==> src/rtl/pedo_issue_ctrl_pkg.sv <==
// Shared constants and types for the pedometer issue controller.
// Holds execution-unit function codes, command opcodes, weight indices and FSM states.
package pedo_issue_ctrl_pkg;

    localparam logic [2:0] FUNCT_COUNT = 3'd1;
    localparam logic [2:0] FUNCT_NOP   = 3'd7;

    localparam logic [2:0] OP_CLEAR_COUNT = 3'd0;
    localparam logic [2:0] OP_LOAD_WEIGHT = 3'd2;

    localparam int NUM_WEIGHTS = 6;

    localparam logic [2:0] W_THETA1_1 = 3'd0;
    localparam logic [2:0] W_THETA1_2 = 3'd1;
    localparam logic [2:0] W_THETA2_1 = 3'd2;
    localparam logic [2:0] W_THETA2_2 = 3'd3;
    localparam logic [2:0] W_ALPHA1   = 3'd4;
    localparam logic [2:0] W_ALPHA2   = 3'd5;

    typedef enum logic [1:0] {
        ST_IDLE,
        ST_ISSUE,
        ST_WAIT,
        ST_COMMIT
    } issue_state_e;

    function automatic logic is_weight_sel(input logic [2:0] sel);
        return sel <= W_ALPHA2;
    endfunction

endpackage

==> src/rtl/pedo_sample_fifo.sv <==
// Sample FIFO holding packed {x, y} accelerometer pairs.
// ready comes from the registered occupancy only, so a full FIFO never accepts even when popping.
module pedo_sample_fifo
    import pedo_issue_ctrl_pkg::*;
#(
    parameter int DATA_W     = 10,
    parameter int FIFO_DEPTH = 4
) (
    input  logic                clk,
    input  logic                rst_n,
    input  logic                enable,
    input  logic                push,
    input  logic [2*DATA_W-1:0] push_data,
    input  logic                pop,
    output logic [2*DATA_W-1:0] head_data,
    output logic                empty,
    output logic                ready
);

    localparam int PTR_W = (FIFO_DEPTH > 1) ? $clog2(FIFO_DEPTH) : 1;
    localparam logic [PTR_W-1:0] PTR_ONE = PTR_W'(1);
    localparam logic [PTR_W:0] CNT_ONE  = (PTR_W + 1)'(1);
    localparam logic [PTR_W:0] CNT_FULL = (PTR_W + 1)'(FIFO_DEPTH);

    logic [2*DATA_W-1:0] mem [FIFO_DEPTH];
    logic [PTR_W-1:0]    wr_ptr;
    logic [PTR_W-1:0]    rd_ptr;
    logic [PTR_W:0]      count;
    logic                full;
    logic                do_push;
    logic                do_pop;

    assign full      = (count == CNT_FULL);
    assign empty     = (count == '0);
    assign ready     = enable && !full;
    assign do_push   = push && ready;
    assign do_pop    = pop && !empty;
    assign head_data = mem[rd_ptr];

    always_ff @(posedge clk) begin
        if (do_push) begin
            mem[wr_ptr] <= push_data;
        end
    end

    always_ff @(posedge clk or negedge rst_n) begin
        if (!rst_n) begin
            wr_ptr <= '0;
            rd_ptr <= '0;
            count  <= '0;
        end else begin
            if (do_push) begin
                wr_ptr <= wr_ptr + PTR_ONE;
            end
            if (do_pop) begin
                rd_ptr <= rd_ptr + PTR_ONE;
            end
            case ({do_push, do_pop})
                2'b10:   count <= count + CNT_ONE;
                2'b01:   count <= count - CNT_ONE;
                default: count <= count;
            endcase
        end
    end

endmodule

==> src/rtl/pedo_issue_ctrl.sv <==
// Pedometer issue controller: queues samples, issues them to the execution unit,
// commits the returned step count and services weight/clear commands between samples.
module pedo_issue_ctrl
    import pedo_issue_ctrl_pkg::*;
#(
    parameter int DATA_W     = 10,
    parameter int EX_LATENCY = 1,
    parameter int FIFO_DEPTH = 4
) (
    input  logic                          clk,
    input  logic                          rst_n,
    input  logic                          sample_valid,
    output logic                          sample_ready,
    input  logic [DATA_W-1:0]             sample_x,
    input  logic [DATA_W-1:0]             sample_y,
    input  logic                          cmd_valid,
    output logic                          cmd_ready,
    input  logic [2:0]                    cmd_op,
    input  logic [2:0]                    cmd_sel,
    input  logic [DATA_W-1:0]             cmd_data,
    output logic [DATA_W-1:0]             ex_A,
    output logic [DATA_W-1:0]             ex_B,
    output logic [2:0]                    ex_funct,
    output logic [NUM_WEIGHTS*DATA_W-1:0] ex_weights,
    output logic [DATA_W-1:0]             ex_totalSteps,
    input  logic                          ex_step,
    input  logic [DATA_W-1:0]             ex_updatedSteps,
    output logic [DATA_W-1:0]             step_count,
    output logic                          step_pulse,
    output logic                          busy,
    output logic                          overflow
);

    // WAIT covers EX_LATENCY-1 cycles; the counter is loaded while in ISSUE.
    localparam logic [1:0] WAIT_INIT = 2'((EX_LATENCY > 1) ? EX_LATENCY - 2 : 0);

    issue_state_e        state;
    issue_state_e        state_next;
    logic [1:0]          wait_cnt;
    logic                run_en;
    logic                fifo_pop;
    logic                fifo_empty;
    logic [2*DATA_W-1:0] fifo_head;
    logic [DATA_W-1:0]   weights [NUM_WEIGHTS];

    pedo_sample_fifo #(
        .DATA_W     (DATA_W),
        .FIFO_DEPTH (FIFO_DEPTH)
    ) u_fifo (
        .clk       (clk),
        .rst_n     (rst_n),
        .enable    (run_en),
        .push      (sample_valid),
        .push_data ({sample_x, sample_y}),
        .pop       (fifo_pop),
        .head_data (fifo_head),
        .empty     (fifo_empty),
        .ready     (sample_ready)
    );

    assign busy = (state != ST_IDLE) || !fifo_empty;

    always_comb begin
        state_next = state;
        cmd_ready  = 1'b0;
        fifo_pop   = 1'b0;
        ex_funct   = FUNCT_NOP;
        step_pulse = 1'b0;
        case (state)
            ST_IDLE: begin
                if (run_en && cmd_valid) begin
                    cmd_ready = 1'b1;
                end else if (!fifo_empty) begin
                    fifo_pop   = 1'b1;
                    state_next = ST_ISSUE;
                end
            end
            ST_ISSUE: begin
                ex_funct   = FUNCT_COUNT;
                state_next = (EX_LATENCY > 1) ? ST_WAIT : ST_COMMIT;
            end
            ST_WAIT: begin
                ex_funct = FUNCT_COUNT;
                if (wait_cnt == 2'd0) begin
                    state_next = ST_COMMIT;
                end
            end
            ST_COMMIT: begin
                step_pulse = ex_step;
                state_next = ST_IDLE;
            end
            default: state_next = ST_IDLE;
        endcase
    end

    always_ff @(posedge clk or negedge rst_n) begin
        if (!rst_n) begin
            state  <= ST_IDLE;
            run_en <= 1'b0;
        end else begin
            state  <= state_next;
            run_en <= 1'b1;
        end
    end

    always_ff @(posedge clk or negedge rst_n) begin
        if (!rst_n) begin
            wait_cnt      <= 2'd0;
            ex_A          <= '0;
            ex_B          <= '0;
            ex_totalSteps <= '0;
            step_count    <= '0;
            overflow      <= 1'b0;
        end else begin
            if (fifo_pop) begin
                ex_A          <= fifo_head[2*DATA_W-1:DATA_W];
                ex_B          <= fifo_head[DATA_W-1:0];
                ex_totalSteps <= step_count;
            end
            if (state == ST_ISSUE) begin
                wait_cnt <= WAIT_INIT;
            end else if (state == ST_WAIT && wait_cnt != 2'd0) begin
                wait_cnt <= wait_cnt - 2'd1;
            end
            // Count wraps modulo 2^DATA_W; a step taken from all-ones marks overflow.
            if (state == ST_COMMIT) begin
                step_count <= ex_updatedSteps;
                if (ex_step && step_count == '1) begin
                    overflow <= 1'b1;
                end
            end
            if (cmd_ready && cmd_op == OP_CLEAR_COUNT) begin
                step_count <= '0;
                overflow   <= 1'b0;
            end
        end
    end

    always_ff @(posedge clk or negedge rst_n) begin
        if (!rst_n) begin
            for (int i = 0; i < NUM_WEIGHTS; i++) begin
                weights[i] <= '0;
            end
        end else if (cmd_ready && cmd_op == OP_LOAD_WEIGHT && is_weight_sel(cmd_sel)) begin
            weights[cmd_sel] <= cmd_data;
        end
    end

    always_comb begin
        ex_weights = '0;
        for (int i = 0; i < NUM_WEIGHTS; i++) begin
            ex_weights[i*DATA_W +: DATA_W] = weights[i];
        end
    end

endmodule

==> config.mk <==
export PLATFORM = ihp-sg13g2
export DESIGN_NAME = pedo_issue_ctrl
export DESIGN_NICKNAME = d
export VERILOG_FILES = /design/src/rtl/pedo_issue_ctrl_pkg.sv /design/src/rtl/pedo_sample_fifo.sv /design/src/rtl/pedo_issue_ctrl.sv
export SDC_FILE = /design/constraint.sdc
export NUM_CORES = 1
export LEC_CHECK = 0
export BUFFER_PORTS_ARGS = -buffer_cell sg13g2_buf_2
export CORE_MARGIN = 25
export CORE_UTILIZATION = 58
export CTS_CLUSTER_DIAMETER = 60
export DETAILED_ROUTE_END_ITERATION = 12
export PLACE_DENSITY = 0.87
export SLEW_MARGIN = 20
export SYNTH_ARGS = -nofsm -noshare
export SYNTH_HDL_FRONTEND = slang
export SYNTH_SLANG_ARGS = --single-unit
==> constraint.sdc <==
create_clock -name clk -period 2.85 [get_ports clk]
set_input_delay 0.57 -clock clk [delete_from_list [all_inputs] [get_ports clk]]
set_output_delay 0.57 -clock clk [all_outputs]
set_load 0.005 [all_outputs]
==> results_dict.tcl, run 1 <==
set metrics [dict create \
    outcome "complete, but fails checks" \
    violations "max-fanout violations" \
    endpoint_kind "output port" \
    core_sq_um 25400 \
    grt.total_usage 0.0883 \
    worst_hold_path_type "reg2reg" \
    skew_ns 0.00462 \
    postRouteAntennaNets 0 \
    cp-startpoint "state[1]$_DFFE_PN0P_" \
    seq_area_frac_synth 0.634 \
    cts-root-buf "buf_8" \
    power_density_nw_per_um2 532 \
    maxCapViolCount 0 \
    syn_area_sq_um 14900 \
    drive_above_1_share 0.256 \
    start_util 0.587 \
    firstDrtPassIters 4 \
    dp_worst_setup_slack_ns 0.937 \
    path_clk_slew_ns 0.03 \
    synth_cell_types 35 \
    ys_warn_count 1 \
    hold_path_depth 2 \
    clock-sinks 193 \
    use_metal4 0.00108 \
    postLayoutSetupSlackWorst_ns 1.08 \
    worstSetupPathType "reg2out" \
    ioPinCount 159 \
    grtUsagemetal3 0.133 \
    grt_setup_unrepaired "false" \
    busiest_layer "Metal2" \
    antenna_cells 0 \
    grt-ovfl-total 0 \
    min_period_over_period 0.620 \
    path_max_fanout 7 \
    drtIter0Drc 219 \
    final_common_cell "dfrbpq_1" \
    hp-start "wait_cnt[1]$_DFFE_PN0P_" \
    dieArea_sq_um 44200 \
    finalCriticalPeriod_ns 1.77 \
    power.leakage_nw 606 \
    cts_inserted_buffers 49 \
    detailroute.via_count 5126 \
    clk_latency_ns 0.37 \
    die_x_um 210 \
    syn_avg_cell_area_sq_um 27.8 \
    antenna_found_initial 0 \
    die_h_um 210 \
    drv_fanout 1 \
    max_freq_ghz 0.566 \
    reg2reg_depth 6 \
    clockBufferDepth 3 \
    n_tap_cell 0 \
    globalplace.congestion 0.636 \
    finalSetupTns_ns 0 \
    fin_nets 892 \
    critPathRequiredTime_ns 2.28 \
    htreeDepth 5 \
    synth_cells 536 \
    synth_xor_area_frac 0.00487 \
    cts_resized 0 \
    layout-area-overhead-vs-synth_pct 22.6 \
    drt-total-wl_um 29400 \
    mostFrequentLayoutCells "193 x dfrbpq_1, 170 x mux2_1, 159 x buf_2" \
    slew_viol_final 0 \
    synth_comb_area_leader "multiplexers" \
    use_metal2 0.230 \
    cp-start-kind "flop" \
    setup_viol 0 \
    rows 42 \
    grt_max_degree 17 \
    portBuffers 157 \
    vias_per_cell 6.10 \
    worst_pin_slew_ns 0.525 \
    grt_pass1_vias 5607 \
    yosys.area_share.simple 0.0476 \
    post-dp-hpwl_um 22300 \
    synth_compound_area_frac 0.0164 \
    ir_drop_uv 4250 \
    ctsHoldBuffers 0 \
    critical_path_arrival_ns 1.20 \
    synth_seq_cells 193 \
    grt_pass1_wl_um 44200 \
    fin_hold_ws_ns 0.283 \
    drc 0 \
    synthMuxAreaShare 0.258 \
    relSlewSlack 0.790 \
    cts_tree "built" \
    finalHoldViolations 0 \
    post-cts-setup-buffers 0 \
    routedWlPerCell_um 35.0 \
    timing.rr.start "state[1]$_DFFE_PN0P_" \
]
## registers in the layout (all words and copies together), names as in the netlist
| register | flops |
|---|---|
| step_count | 10 |
| wait_cnt | 2 |
| ex_B | 10 |
| state | 2 |
| ex_totalSteps | 10 |
| u_fifo.mem | 80 |
| u_fifo.wr_ptr | 2 |
| u_fifo.count | 3 |
| overflow | 1 |
| run_en | 1 |
| u_fifo.rd_ptr | 2 |
| ex_weights | 60 |
| ex_A | 10 |
## area by class of cell
class,instances,area [sq um]
multi-input cells,300,4870
repair buffers,208,1800
inverters,7,38.1
fillers,957,7110
clock buffers,49,1500
clock inverters,1,5.44
tie cells,82,595
flip-flops and latches,193,9450
## power by group
group	switching, mW	internal, mW	total (mW)
sequential	0.410	4.98	5.39
clock	0.808	1.67	2.47
combinational	0.705	1.15	1.85
## worst max-delay path: stages (launching register included)
cell and delay [ns]:
dfrbpq_1 0.21, buf_1 0.13, nor2_2 0.10, buf_1 0.18, nand2_1 0.10, buf_2 0.10
## cells in the mapped netlist (all sizes together)
| library cell | instances | share of area |
|---|---|---|
| a22oi | 2 | 0.0015 |
| or2 | 2 | 0.0012 |
| inv | 7 | 0.0026 |
| nand2b | 4 | 0.0024 |
| nand2 | 31 | 0.015 |
| mux2 | 170 | 0.21 |
| and3 | 1 | 0.00085 |
| nor2 | 14 | 0.0073 |
| a21oi | 17 | 0.011 |
| nor2b | 2 | 0.0012 |
| a21o | 1 | 0.00085 |
| xor2 | 3 | 0.0029 |
| and2 | 2 | 0.0013 |
| mux4 | 20 | 0.051 |
| dfrbpq | 193 | 0.63 |
| buf | 35 | 0.036 |
| nand4 | 6 | 0.0044 |
| nand3 | 5 | 0.0030 |
| a221oi | 1 | 0.00097 |
| nor4 | 3 | 0.0022 |
| o21ai | 4 | 0.0024 |
| xnor2 | 2 | 0.0019 |
| tiehi | 1 | 0.00049 |
| nand3b | 3 | 0.0026 |
| nor3 | 5 | 0.0040 |
| or3 | 2 | 0.0017 |
## per-stage QoR
| step | utilization | power [mW] | std cells | instance area [sq um] |
|---|---|---|---|---|
| 6_report | 0.720 | 9.71 | 840 | 18300 |
| 5_1_grt | 0.720 | 10.1 | 840 | 18300 |
| 4_1_cts | 0.720 | 9.76 | 840 | 18300 |
| 3_5_place_dp | 0.660 | 7.26 | 790 | 16800 |
| 3_3_place_gp | 0.660 | 7.16 | 790 | 16800 |
| 2_1_floorplan | - | 6.65 | 617 | 15500 |
## final timing paths
| path | end | slack, ns |
|---|---|---|
| worst max-delay path | busy | 1.08 |
| worst min-delay path | wait_cnt[1]$_DFFE_PN0P_ | 0.28 |
| worst max register to register | ex_A[9]$_DFFE_PN0P_ | 1.17 |
| worst min register to register | wait_cnt[1]$_DFFE_PN0P_ | 0.28 |
| max in group asynchronous | ex_weights[49]$_DFFE_PN0P_ | 1.64 |
| min in group asynchronous | ex_weights[4]$_DFFE_PN0P_ | 0.43 |
## routing by layer
layer,wire length (um),share of wire
Metal5,0,0
Metal4,409,0.014
Metal3,12600,0.43
Metal2,16400,0.56
## kinds of logic after synthesis
group           after synthesis
compound gates               25
simple gates                 80
xor+xnor                      5
buf+inv                      42
flops                       193
other cells                   1
mux                         190
No activity file was read; power rests on OpenSTA's default activity.
==> run 2: changes to the inputs <==
- CORE_UTILIZATION: 58 -> 50
- PLACE_DENSITY: 0.87 -> 0.8
- clock period: 2.85 -> 1.5 ns (I/O delays scaled with it)
==> results_dict.tcl, run 2 (synthesized netlist as in run 1, its figures left out) <==
set metrics [dict create \
    worst_hold_path_type "in2reg" \
    use_metal4 0.000987 \
    top_register "u_fifo.mem" \
    firstDrtPassIters 4 \
    postRouteAntennaNets 0 \
    portBuffers 157 \
    clk_latency_ns 0.37 \
    power.leakage_nw 828 \
    n_tap_cell 0 \
    reg2reg_depth 5 \
    die_x_um 223 \
    drc 0 \
    drive_above_1_share 0.279 \
    largest_register_ffs 80 \
    grt_setup_unrepaired "false" \
    min_period_over_period 0.923 \
    clockBufferDepth 3 \
    htreeDepth 5 \
    outcome "complete, but fails checks" \
    post-dp-hpwl_um 22800 \
    fin_hold_ws_ns 0.106 \
    crit_chain "buf_1 > xor2_1 > inv_1 > buf_2" \
    final_common_cell "dfrbpq_1" \
    hold_path_depth 3 \
    worstSetupPathType "reg2out" \
    vias_per_cell 5.99 \
    cp-start-kind "flop" \
    critPathBufInv 3 \
    antenna_found_initial 0 \
    start_util 0.510 \
    relSlewSlack 0.870 \
    fin_nets 900 \
    antenna_cells 0 \
    finalCoreUtilization 0.631 \
    endpoint_kind "output port" \
    drtIter0Drc 253 \
    cp.depth 4 \
    mostFrequentLayoutCells "193 x dfrbpq_1, 170 x mux2_1, 170 x buf_2" \
    grt-ovfl-total 0 \
    worst_pin_slew_ns 0.325 \
    cts_inserted_buffers 49 \
    use_metal2 0.195 \
    layout-area-overhead-vs-synth_pct 23.8 \
    grt_max_degree 17 \
    dieArea_sq_um 49600 \
    fill_cells 1309 \
    critPathTopFamily "buffers and inverters" \
    slowest_stage "dfrbpq_1" \
    drt-total-wl_um 29200 \
    post-cts-setup-buffers 0 \
    maxCapViolCount 0 \
    drv_fanout 1 \
    ioPinCount 159 \
    die_h_um 223 \
    busiest_layer "Metal2" \
    grt.total_usage 0.0777 \
    detailroute.via_count 5076 \
    cts-root-buf "buf_8" \
    grt_pass1_vias 5596 \
    finalCriticalPeriod_ns 1.38 \
    path_clk_slew_ns 0.03 \
    path_max_fanout 7 \
    core_sq_um 29200 \
    power_density_nw_per_um2 1000 \
    routedWlPerCell_um 34.4 \
    grtUsagemetal3 0.123 \
    ir_drop_uv 10300 \
    finalHoldViolations 0 \
    finalSetupTns_ns 0 \
    slew_viol_final 0 \
    clock-sinks 193 \
    critPathRequiredTime_ns 1.20 \
    cpPeakStageDelay_ns 0.21 \
    violations "max-fanout violations" \
    grt_pass1_wl_um 43000 \
    max_freq_ghz 0.723 \
    setup_viol 0 \
    rows 45 \
    globalplace.congestion 0.570 \
    critical_path_arrival_ns 1.08 \
    cts_tree "built" \
    skew_ns 0.00696 \
]
-- run 2: cell count changes in the layout (fill, tap and decap cells not counted) --
cell / delta
buf_8: +3
buf_4: +7
buf_2: +11
nor3_2: +1
buf_1: -13
nor3_1: -1
-- run 2: final cells by class --
class                   instances  area (sq um)  area share
flip-flops and latches        193          9450       0.512
multi-input cells             300          4880       0.264
repair buffers                216          1980       0.107
clock buffers                  49          1500      0.0815
tie cells                      82           595      0.0322
inverters                       7          38.1     0.00206
clock inverters                 1          5.44    0.000295
-- run 2: metal layers --
metal / part of all wire / routed length [um]
Metal4: 0.011 / 310
Metal3: 0.45 / 13100
Metal5: 0 / 0
Metal2: 0.54 / 15700
-- run 2: through the flow --
step                      area [sq um]  setup WS (ns)  power, mW  instances
after global placement           16900          0.139       13.7        798
after detailed placement         16900         0.0746       13.9        798
after global routing             18500         0.0313       19.2        848
final                            18500          0.116       18.5        848
after floorplan                  15500          0.374       12.6        617
after CTS                        18400         0.0795       18.6        848
-- run 2: worst paths after layout --
kind,from,slack [ns],endpoint
min reg2reg,wait_cnt[1]$_DFFE_PN0P_,0.29,wait_cnt[1]$_DFFE_PN0P_
max in group asynchronous,rst_n,0.83,ex_B[0]$_DFFE_PN0P_
min,ex_updatedSteps[4],0.11,step_count[4]$_DFFE_PN0P_
min in group asynchronous,rst_n,0.15,ex_weights[20]$_DFFE_PN0P_
max reg2reg,run_en$_DFF_PN0_,0.14,ex_weights[40]$_DFFE_PN0P_
max,state[0]$_DFFE_PN0P_,0.12,ex_funct[2]
-- run 2: worst min-delay path, delay by kind of cell --
family          cells  cell delay [ns]
buf+inv             1             0.06
compound gates      1             0.05
simple gates        1             0.03
-- run 2: timing repair --
| item | CTS | global route |
|---|---|---|
| resized for setup | 0 | 1 |
| setup endpoints to repair | 0 | 1 |
| hold buffers | 0 | 0 |
-- run 2: where the power goes --
part	internal (mW)	switching (mW)
registers	9.46	0.744
clock network	3.17	1.54
logic	2.25	1.37
==> run 3: changes to the inputs <==
- ABC_AREA: unset -> 1
- CORE_UTILIZATION: 50 -> 51
==> results_dict.tcl, run 3 <==
set metrics [dict create \
    outcome "complete, but fails checks" \
    violations "max-fanout violations" \
    antenna_cells 0 \
    grt_setup_unrepaired "false" \
    die_h_um 227 \
    synth.largest_area_cell "dfrbpq_1" \
    htreeDepth 5 \
    syn_avg_cell_area_sq_um 17.8 \
    setup_viol 0 \
    final_common_cell "dfrbpq_1" \
    grt_max_degree 17 \
    yosys.cell_count.top_type "dfrbpq_1" \
    ioPinCount 159 \
    portBuffers 157 \
    power_density_nw_per_um2 910 \
    seq_area_frac_synth 0.591 \
    synthTopCellsByCount "193 x dfrbpq_1, 145 x nand2_1, 132 x o21ai_1" \
    grt-ovfl-total 0 \
    core_sq_um 30600 \
    drv_fanout 1 \
    endpoint_kind "output port" \
    grt_pass1_vias 7178 \
    drtIter0Drc 364 \
    slew_viol_final 0 \
    fill_cells 1480 \
    worstSetupPathType "reg2out" \
    critPathRequiredTime_ns 1.20 \
    cts_tree "built" \
    postRouteAntennaNets 0 \
    multi_input_area_sq_um 5450 \
    detailroute.via_count 6936 \
    path_max_fanout 5 \
    clockBufferDepth 3 \
    drc 0 \
    post-dp-hpwl_um 25200 \
    syn_area_sq_um 16000 \
    post-cts-setup-buffers 0 \
    drt-total-wl_um 32100 \
    top_register "u_fifo.mem" \
    worst_hold_path_type "in2reg" \
    ys_warn_count 1 \
    finalHoldViolations 0 \
    layout-area-overhead-vs-synth_pct 23.6 \
    fin_nets 1287 \
    maxCapViolCount 0 \
    antenna_found_initial 0 \
    placed_cells 1185 \
    cts-root-buf "buf_8" \
    grt.total_usage 0.0819 \
    synth.top_cell.area_share 0.591 \
    drive_above_1_share 0.308 \
    largest_register_ffs 80 \
    synth_cells 900 \
    die_x_um 227 \
    critical_path_arrival_ns 1.04 \
    mostFrequentLayoutCells "193 x dfrbpq_1, 175 x buf_2, 144 x nand2_1" \
    max_freq_ghz 0.746 \
    dieArea_sq_um 51500 \
    vias_per_cell 5.62 \
    worst_pin_slew_ns 0.280 \
    relSlewSlack 0.888 \
    synth_seq_cells 193 \
    rows 46 \
    routedWlPerCell_um 26.0 \
    path_clk_slew_ns 0.03 \
    synth_ff_type "dfrbpq_1" \
    finalSetupTns_ns 0 \
    grt_pass1_wl_um 48500 \
    skew_ns 0.00475 \
    firstDrtPassIters 4 \
    power.leakage_nw 829 \
    n_tap_cell 0 \
    synth_cell_types 26 \
    cp-start-kind "flop" \
    final-seq-area_sq_um 9450 \
    cts_inserted_buffers 49 \
    ctsHoldBuffers 0 \
    finalCriticalPeriod_ns 1.34 \
    yosys-top-cells-area "dfrbpq_1 59%, nand2_2 8.9%, o21ai_1 7.5%" \
    min_period_over_period 0.894 \
    ir_drop_uv 13200 \
    globalplace.congestion 0.571 \
    clk_latency_ns 0.38 \
    instances_no_fill 1235 \
    clock-sinks 193 \
    start_util 0.522 \
]
run 3: cell types whose count changed after synthesis, sizes merged, moves of 23 or more:
cell   previous run  this run
a21oi            17        42
nand2            31       276
mux2            170        11
nand3             5        67
buf              35        58
inv               7        68
o21ai             4       132
run 3: cell families (layout without fill, tap and decap cells):
kind of cell,after synthesis,in the layout,synth area share
other,1,82,0.000454
multiplexers,11,11,0.0125
AND/OR/NAND/NOR,369,369,0.208
AO/OA/AOI/OAI,194,194,0.115
buffers and inverters,126,380,0.0671
XOR/XNOR,6,6,0.00545
flip-flops,193,193,0.591
run 3: where the power goes:
group / internal (mW) / total [mW] / switching, mW
Combinational: 1.41 / 3.28 / 1.87
Sequential: 9.34 / 9.98 / 0.640
Clock: 3.17 / 4.71 / 1.54
run 3: final timing paths:
kind	slack [ns]	start	cells after the start	end
setup / recovery	0.16	state[0]$_DFFE_PN0P_	5	step_pulse
hold / removal	0.1	ex_updatedSteps[0]	3	step_count[0]$_DFFE_PN0P_
hold reg to reg	0.28	u_fifo.wr_ptr[0]$_DFFE_PN0P_	1	u_fifo.wr_ptr[0]$_DFFE_PN0P_
min in group asynchronous	0.19	rst_n	1	ex_weights[4]$_DFFE_PN0P_
setup reg to reg	0.16	u_fifo.count[0]$_DFFE_PN0P_	8	u_fifo.mem[0][9]$_DFFE_PP_
max in group asynchronous	0.85	rst_n	3	ex_totalSteps[6]$_DFFE_PN0P_
run 3: worst max-delay path, cell delays in order (launching register included):
cell,delay (ns)
dfrbpq_1,0.23
nand2_2,0.11
inv_1,0.10
nand2_1,0.09
inv_1,0.05
buf_2,0.09
run 3: layer usage:
metal   GRT usage  routed length [um]  up-vias
Metal1          -                   -     3680
Metal2      0.205               17500     3145
Metal3      0.129               13900      111
Metal4    0.00213                 762        0
Metal5          0                   0        -
run 3: cell type report:
cell class	instances	area share
inverter	68	0.0192
clock inverter	1	0.000276
sequential	193	0.479
tie	82	0.0301
clock buffer	49	0.0762
multi-input combinational	580	0.276
timing repair buffer	262	0.119
run 3: timing repair:
action                                  CTS  global route
endpoints found under the setup margin    0             1
gates resized for setup                   0             1
hold endpoints to repair                  0             0
run 3: metrics by stage:
stage               hold slack (ns)  power, mW   util  worst slack [ns]  instance area [sq um]
floorplan                     0.260       11.9      -             0.329                  16600
global placement              0.273       13.2  0.595             0.195                  18200
detailed placement            0.277       13.3  0.595             0.162                  18200
CTS                          0.0685       18.0  0.645            0.0771                  19700
global route                 0.0670       18.8  0.645            0.0528                  19700
finish                       0.0956       18.0  0.645             0.160                  19700
